<file path="config.mk">
export PLATFORM = asap7
export DESIGN_NAME = memory_stage
export DESIGN_NICKNAME = d
export VERILOG_FILES = /design/src/rtl/riscv_pipe_pkg.sv /design/src/rtl/memory_stage_data_mem.sv /design/src/rtl/memory_stage.sv
export SDC_FILE = /design/constraint.sdc
export NUM_CORES = 2
export LEC_CHECK = 0
export BUFFER_PORTS_ARGS = -buffer_cell BUFx4_ASAP7_75t_R
export CORE_AREA = 1 1 44.7 53.6
export CORNER = BC
export CTS_BUF_LIST = BUFx4_ASAP7_75t_R BUFx8_ASAP7_75t_R BUFx16f_ASAP7_75t_R
export DETAILED_ROUTE_END_ITERATION = 16
export DIE_AREA = 0 0 45.7 54.6
export PLACE_DENSITY = 0.79
export SYNTH_ARGS = -nofsm -noshare
export SYNTH_HDL_FRONTEND = slang
export SYNTH_SLANG_ARGS = --single-unit
</file>
<file path="constraint.sdc">
# times in ps, capacitances in fF
create_clock -name clk -period 260 [get_ports clk]
set_input_delay 13 -clock clk [delete_from_list [all_inputs] [get_ports clk]]
set_output_delay 13 -clock clk [all_outputs]
set_load 2 [all_outputs]
</file>
<file path="src/rtl/riscv_pipe_pkg.sv">
// Shared definitions for the RV32 pipeline stages: datapath widths and the
// state type of the memory-stage wait-state controller.
package riscv_pipe_pkg;

  localparam int XLEN       = 32;
  localparam int REG_ADDR_W = 5;

  // IDLE: ready for a new access; WAIT: a multi-cycle access is in flight.
  typedef enum logic [0:0] {
    IDLE = 1'b0,
    WAIT = 1'b1
  } mem_state_t;

endpackage

</file>
<file path="src/rtl/memory_stage_data_mem.sv">
// Data memory for the MEM stage: DEPTH x 32-bit word array with a
// combinational read port and a synchronous write port. The array has no
// reset, so contents survive a pipeline reset. A read of the word being
// written in the same cycle returns the old contents.
module data_mem
  import riscv_pipe_pkg::*;
#(
  parameter int  DEPTH = 64,
  localparam int AW    = $clog2(DEPTH)
) (
  input  logic            clk,
  input  logic            we_i,
  input  logic [AW-1:0]   addr_i,
  input  logic [XLEN-1:0] wdata_i,
  output logic [XLEN-1:0] rdata_o
);

  logic [XLEN-1:0] mem_q [DEPTH];

  // Commit a store to the addressed word at the clock edge.
  always_ff @(posedge clk) begin
    if (we_i) begin
      mem_q[addr_i] <= wdata_i;
    end
  end

  assign rdata_o = mem_q[addr_i];

endmodule

</file>
<file path="src/rtl/memory_stage.sv">
// RV32 MEM stage: data-memory load/store plus the M->W pipeline register.
// Optional feature macro MEM_WAIT_EN: when defined, a wait-state controller
// stretches each memory access to MEM_LAT cycles and raises stallM for the
// first MEM_LAT-1 of them. When undefined, every access completes in one
// cycle and stallM is tied low.
module memory_stage
  import riscv_pipe_pkg::*;
#(
  parameter int DEPTH   = 64,
  parameter int MEM_LAT = 1
) (
  input  logic                  clk,
  input  logic                  rst,
  input  logic                  regwriteM,
  input  logic                  memwriteM,
  input  logic                  resultsrcM,
  input  logic [XLEN-1:0]       aluresultM,
  input  logic [XLEN-1:0]       writedataM,
  input  logic [REG_ADDR_W-1:0] RDM,
  input  logic [XLEN-1:0]       pcincr4M,
  output logic                  regwriteW,
  output logic                  resultsrcW,
  output logic [XLEN-1:0]       readdataW,
  output logic [XLEN-1:0]       aluresultW,
  output logic [REG_ADDR_W-1:0] RDW,
  output logic [XLEN-1:0]       pcincr4W,
  output logic                  stallM
);

  localparam int AW = $clog2(DEPTH);

  logic [AW-1:0]   word_idx_s;
  logic [XLEN-1:0] rdata_s;
  logic            access_s;
  logic            stall_s;
  logic            we_s;

  // Byte address -> word index; low two bits and bits above the array wrap.
  assign word_idx_s = aluresultM[AW+1:2];
  assign access_s   = memwriteM | resultsrcM;

  logic unused_addr_bits_s;
  assign unused_addr_bits_s = ^{aluresultM[XLEN-1:AW+2], aluresultM[1:0]};

`ifdef MEM_WAIT_EN
  localparam int              CW          = $clog2(MEM_LAT) + 1;
  localparam logic [CW-1:0]   LAT_M1      = CW'(MEM_LAT - 1);
  localparam logic            MULTI_CYCLE = (MEM_LAT > 1);

  mem_state_t    state_q;
  logic [CW-1:0] cnt_q;

  // Stall while the access has not yet reached its final cycle.
  always_comb begin
    stall_s = 1'b0;
    case (state_q)
      IDLE:    stall_s = access_s & MULTI_CYCLE;
      WAIT:    stall_s = (cnt_q < LAT_M1);
      default: stall_s = 1'b0;
    endcase
  end

  // Wait-state controller: count cycles of a multi-cycle access; reset aborts it.
  always_ff @(posedge clk) begin
    if (rst) begin
      state_q <= IDLE;
      cnt_q   <= {CW{1'b0}};
    end else begin
      case (state_q)
        IDLE: begin
          if (access_s && MULTI_CYCLE) begin
            state_q <= WAIT;
            cnt_q   <= CW'(1);
          end else begin
            state_q <= IDLE;
            cnt_q   <= {CW{1'b0}};
          end
        end
        WAIT: begin
          if (cnt_q >= LAT_M1) begin
            state_q <= IDLE;
            cnt_q   <= {CW{1'b0}};
          end else begin
            state_q <= WAIT;
            cnt_q   <= cnt_q + CW'(1);
          end
        end
        default: begin
          state_q <= IDLE;
          cnt_q   <= {CW{1'b0}};
        end
      endcase
    end
  end
`else
  localparam int unused_mem_lat = MEM_LAT;

  assign stall_s = 1'b0;
`endif

  assign stallM = stall_s;

  // A store commits only on its completing cycle and never while in reset.
  assign we_s = memwriteM & ~stall_s & ~rst;

  data_mem #(
    .DEPTH (DEPTH)
  ) u_data_mem (
    .clk     (clk),
    .we_i    (we_s),
    .addr_i  (word_idx_s),
    .wdata_i (writedataM),
    .rdata_o (rdata_s)
  );

  logic                  regwrite_q,   regwrite_d;
  logic                  resultsrc_q,  resultsrc_d;
  logic [XLEN-1:0]       readdata_q,   readdata_d;
  logic [XLEN-1:0]       aluresult_q,  aluresult_d;
  logic [REG_ADDR_W-1:0] rd_q,         rd_d;
  logic [XLEN-1:0]       pcincr4_q,    pcincr4_d;

  // M->W next state: capture on completion, inject a bubble while stalled.
  always_comb begin
    regwrite_d  = regwrite_q;
    resultsrc_d = resultsrc_q;
    readdata_d  = readdata_q;
    aluresult_d = aluresult_q;
    rd_d        = rd_q;
    pcincr4_d   = pcincr4_q;
    if (stall_s) begin
      regwrite_d = 1'b0;
    end else begin
      regwrite_d  = regwriteM;
      resultsrc_d = resultsrcM;
      readdata_d  = rdata_s;
      aluresult_d = aluresultM;
      rd_d        = RDM;
      pcincr4_d   = pcincr4M;
    end
  end

  // M->W pipeline register with synchronous clear.
  always_ff @(posedge clk) begin
    if (rst) begin
      regwrite_q  <= 1'b0;
      resultsrc_q <= 1'b0;
      readdata_q  <= {XLEN{1'b0}};
      aluresult_q <= {XLEN{1'b0}};
      rd_q        <= {REG_ADDR_W{1'b0}};
      pcincr4_q   <= {XLEN{1'b0}};
    end else begin
      regwrite_q  <= regwrite_d;
      resultsrc_q <= resultsrc_d;
      readdata_q  <= readdata_d;
      aluresult_q <= aluresult_d;
      rd_q        <= rd_d;
      pcincr4_q   <= pcincr4_d;
    end
  end

  assign regwriteW  = regwrite_q;
  assign resultsrcW = resultsrc_q;
  assign readdataW  = readdata_q;
  assign aluresultW = aluresult_q;
  assign RDW        = rd_q;
  assign pcincr4W   = pcincr4_q;

endmodule

</file>
==> summary.txt <==
Worst setup path
  – Worst setup EP type: register
  – Arrival time at the worst endpoint: approximately 280 ps
  – WP data required: 334 ps
  – Crit path launch type: primary input
  – Crit path kind: primary input to register
  – Crit path max fanout: 24

Die
  – Die height: 54.60 um
  – Die X: 45.70 um
  – DIE AREA: roughly 2500 sq um
  – Initial core utilization: 59.64%
  – Number of placed I/O pins: 210
  – # rows: 194
  – CORE AREA: between 2000 and 2500 sq um

Logic synthesis
  – Avg Inst Size Synth: between 0.1 and 0.15 sq um
  – Synth top area share: a little under half
  – Top FF cell, synth: DFFHQNx1
  – Synth Cell Area: 1363 sq um
  – Netlist cell types: 42
  – Syn Inst Count: approximately 10000
  – Synthesized Nets: about 10000
  – Synth area leaders: DFFHQNx1, AO21x1, NOR2x1
  – Async SR Flop Fraction: 0%
  – Synthesized flop and latch total: ~2200
  – Post-synthesis sequential area ratio: ~46%
  – Yosys warnings: 1
  – Area leader, netlist: DFFHQNx1

Hold path
  – Worst hold path type: primary input to register

Placement
  – IO Port Bufs: roughly 210
  – GPL Wtd Cong: between 0.6 and 0.7
  – Hpwl dp: around 23 mm

CTS
  – Clock transition at path regs: approximately 16 ps
  – Later-pin clock latency in the skew report: 84 ps
  – CTS buffer count: around 100
  – Clk buf depth: 3
  – CTS tree: done
  – CTS sink cnt: 2151
  – CTS root buf: BUFx16f
  – Setup bufs post-CTS: 0
  – CTS H-tree lvls: 3

Drt
  – Top Layer Used: M7
  – Routed Antenna Nets: 0
  – Number of vias per cell: ~9
  – Via count: 96040
  – Residual DRC count: 0
  – Post-Route WL: 36.72 mm
  – First drt pass iteration count: 5
  – M4 WL: slightly below 6 mm
  – Drt wl/cell: 3.425 um
  – Starting DRT DRC Count: roughly 3000
  – WL M2: between 10 and 15 mm
  – M3 WL: 18.32 mm

Run
  – Maxcap violations: 0

STA
  – Setup TNS: 0 ps
  – Worst Clk Skew: about 11 ps
  – Setup violations, final: 0
  – Final min period: about 210 ps
  – Final Max Tran Viols: 0
  – FMAX: ~4.7 GHz
  – Period utilisation layout: between 80% and 90%
  – Slew headroom: roughly 16%
  – RSZ-0062 raised after global routing: false
  – Final Hold Vio Count: 0
  – Measured slew at the worst slew-check pin: 267.8 ps

Cells and area
  – Util after Layout: about 64%
  – Diodes inserted: 0
  – Nets: 10260
  – Fraction of layout cells with a size suffix above 1: roughly a quarter
  – Area growth, synth to finish: 7.363%
  – # fillers: 10310
  – Reg area: 627.2 sq um
  – Area of the multi-input gates: 632.3 sq um

GRT
  – Pin count of the biggest net entering global routing: between 60 and 70
  – Vias in the first global route: ~84000
  – First-pass GRT wire length: ~52 mm
  – Total track usage: between 10% and 20%
  – Global route overflow: 0

Power
  – Lkg Pwr: around 900 nW
  – Max VDD drop: around 15 mV
  – Power Density: between 20000 and 25000 nW/um^2

Run status
  – Status: finished clean
## cells in the final DEF, fill, tap and decap left out, types with 98 or more instances in the layout
master,count
OAI22x1,310
BUFx4,216
OA33x2,160
NOR2x1,2050
AO31x2,98
OA22x2,131
BUFx2,572
BUFx6f,240
AND2x2,164
BUFx3,311
DFFHQNx1,2151
BUFx16f,119
OA211x2,151
AO21x1,2125
OR3x1,267
AO221x1,122
INVx1,310
## worst max-delay path, cell delays in order
cell and delay, ps:
BUFx2 12, BUFx6f 14, BUFx6f 27, NAND2x2 23, BUFx6f 26, BUFx3 34
OAI22x1 14, NAND2x1 12, AO31x2 18, AND4x1 31, AOI21x1 11, BUFx2 15
## final cells by class
type | instances | area share (%)
multi-input cells | 6243 | 43.21
flip-flops and latches | 2151 | 42.86
tie cells | 1 | 0.002989
clock inverters | 46 | 0.3318
inverters | 314 | 0.9505
well taps | 486 | 0.9685
clock buffers | 141 | 2.817
repair buffers | 1339 | 8.859
## synth_stat cells, drive strengths merged (3+ instances only)
cell / count
OAI22: 310
AO222: 33
NAND3: 3
AO32: 7
OA33: 160
AOI21: 77
OR2: 89
NOR2: 2053
BUF: 1068
AO33: 5
OAI21: 75
DFFHQN: 2151
AO21: 2125
OR3: 269
NAND2: 78
AND2: 167
OA222: 22
AND3: 76
AO221: 122
OA211: 151
AND4: 31
OA22: 131
INV: 314
OA31: 76
OR4: 39
AO22: 32
OA21: 8
AO31: 98
AO211: 4
## final timing paths
kind                               to                startpoint  cells after the start  slack (ps)
min reg2reg  u_data_mem.mem_q[48][31]  u_data_mem.mem_q[48][31]                      2          49
min          u_data_mem.mem_q[11][22]            writedataM[22]                      6          15
max reg2reg              readdataW[4]   u_data_mem.mem_q[42][4]                      6          69
max                      readdataW[8]             aluresultM[4]                     12          49
## flip-flops by register name, summed over array words and instances, names as in the netlist
register	flops
u_data_mem.mem_q	2048
aluresultW	32
pcincr4W	32
readdataW	32
RDW	5
regwriteW	1
resultsrcW	1
## power by group
group	switching (mW)	leakage, nW	total, mW	internal [mW]
clock	4.51	44.1	9.08	4.57
sequential	1.36	291	16.5	15.2
combinational	2.35	562	5.47	3.12
total	8.23	898	31.1	22.9
## repair_timing
action | in CTS | in global routing
hold buffers | 572 | 0
endpoints found under the hold margin | 2027 | 0
endpoints found under the setup margin | 0 | 0
gates resized for setup | 0 | 0
## stage by stage
step / area [sq um] / instances / hold WS, ps / total power [mW] / setup slack (ps)
floorplan: 1363 / 9777 / 15.15 / 21.36 / 61.39
global placement: 1376 / 9962 / 32.54 / 22.03 / -4.014
detailed placement: 1376 / 9962 / 32.60 / 22.11 / -2.756
CTS: 1463 / 10720 / 0.07979 / 30.98 / 68.15
global route: 1463 / 10720 / 11.25 / 31.62 / 51.92
finish: 1463 / 10720 / 15.36 / 31.09 / 48.81
## layer usage
metal  global-route usage (%)  up-vias
M1                          -    34420
M2                      37.84    52370
M3                      36.57     8349
M4                      4.670      860
M5                      3.521       36
M6                          0        4
M7                          0        -
## cells by family after synthesis
logic type             count (synthesis)  share of synthesized area (%)
AND/OR/NAND/NOR                     2806                          18.16
buffers and inverters               1382                          7.690
AO/OA/AOI/OAI                       3437                          28.13
flip-flops                          2151                          46.02
other                                  1                       0.003209
No activity file was read; power rests on OpenSTA's default activity.
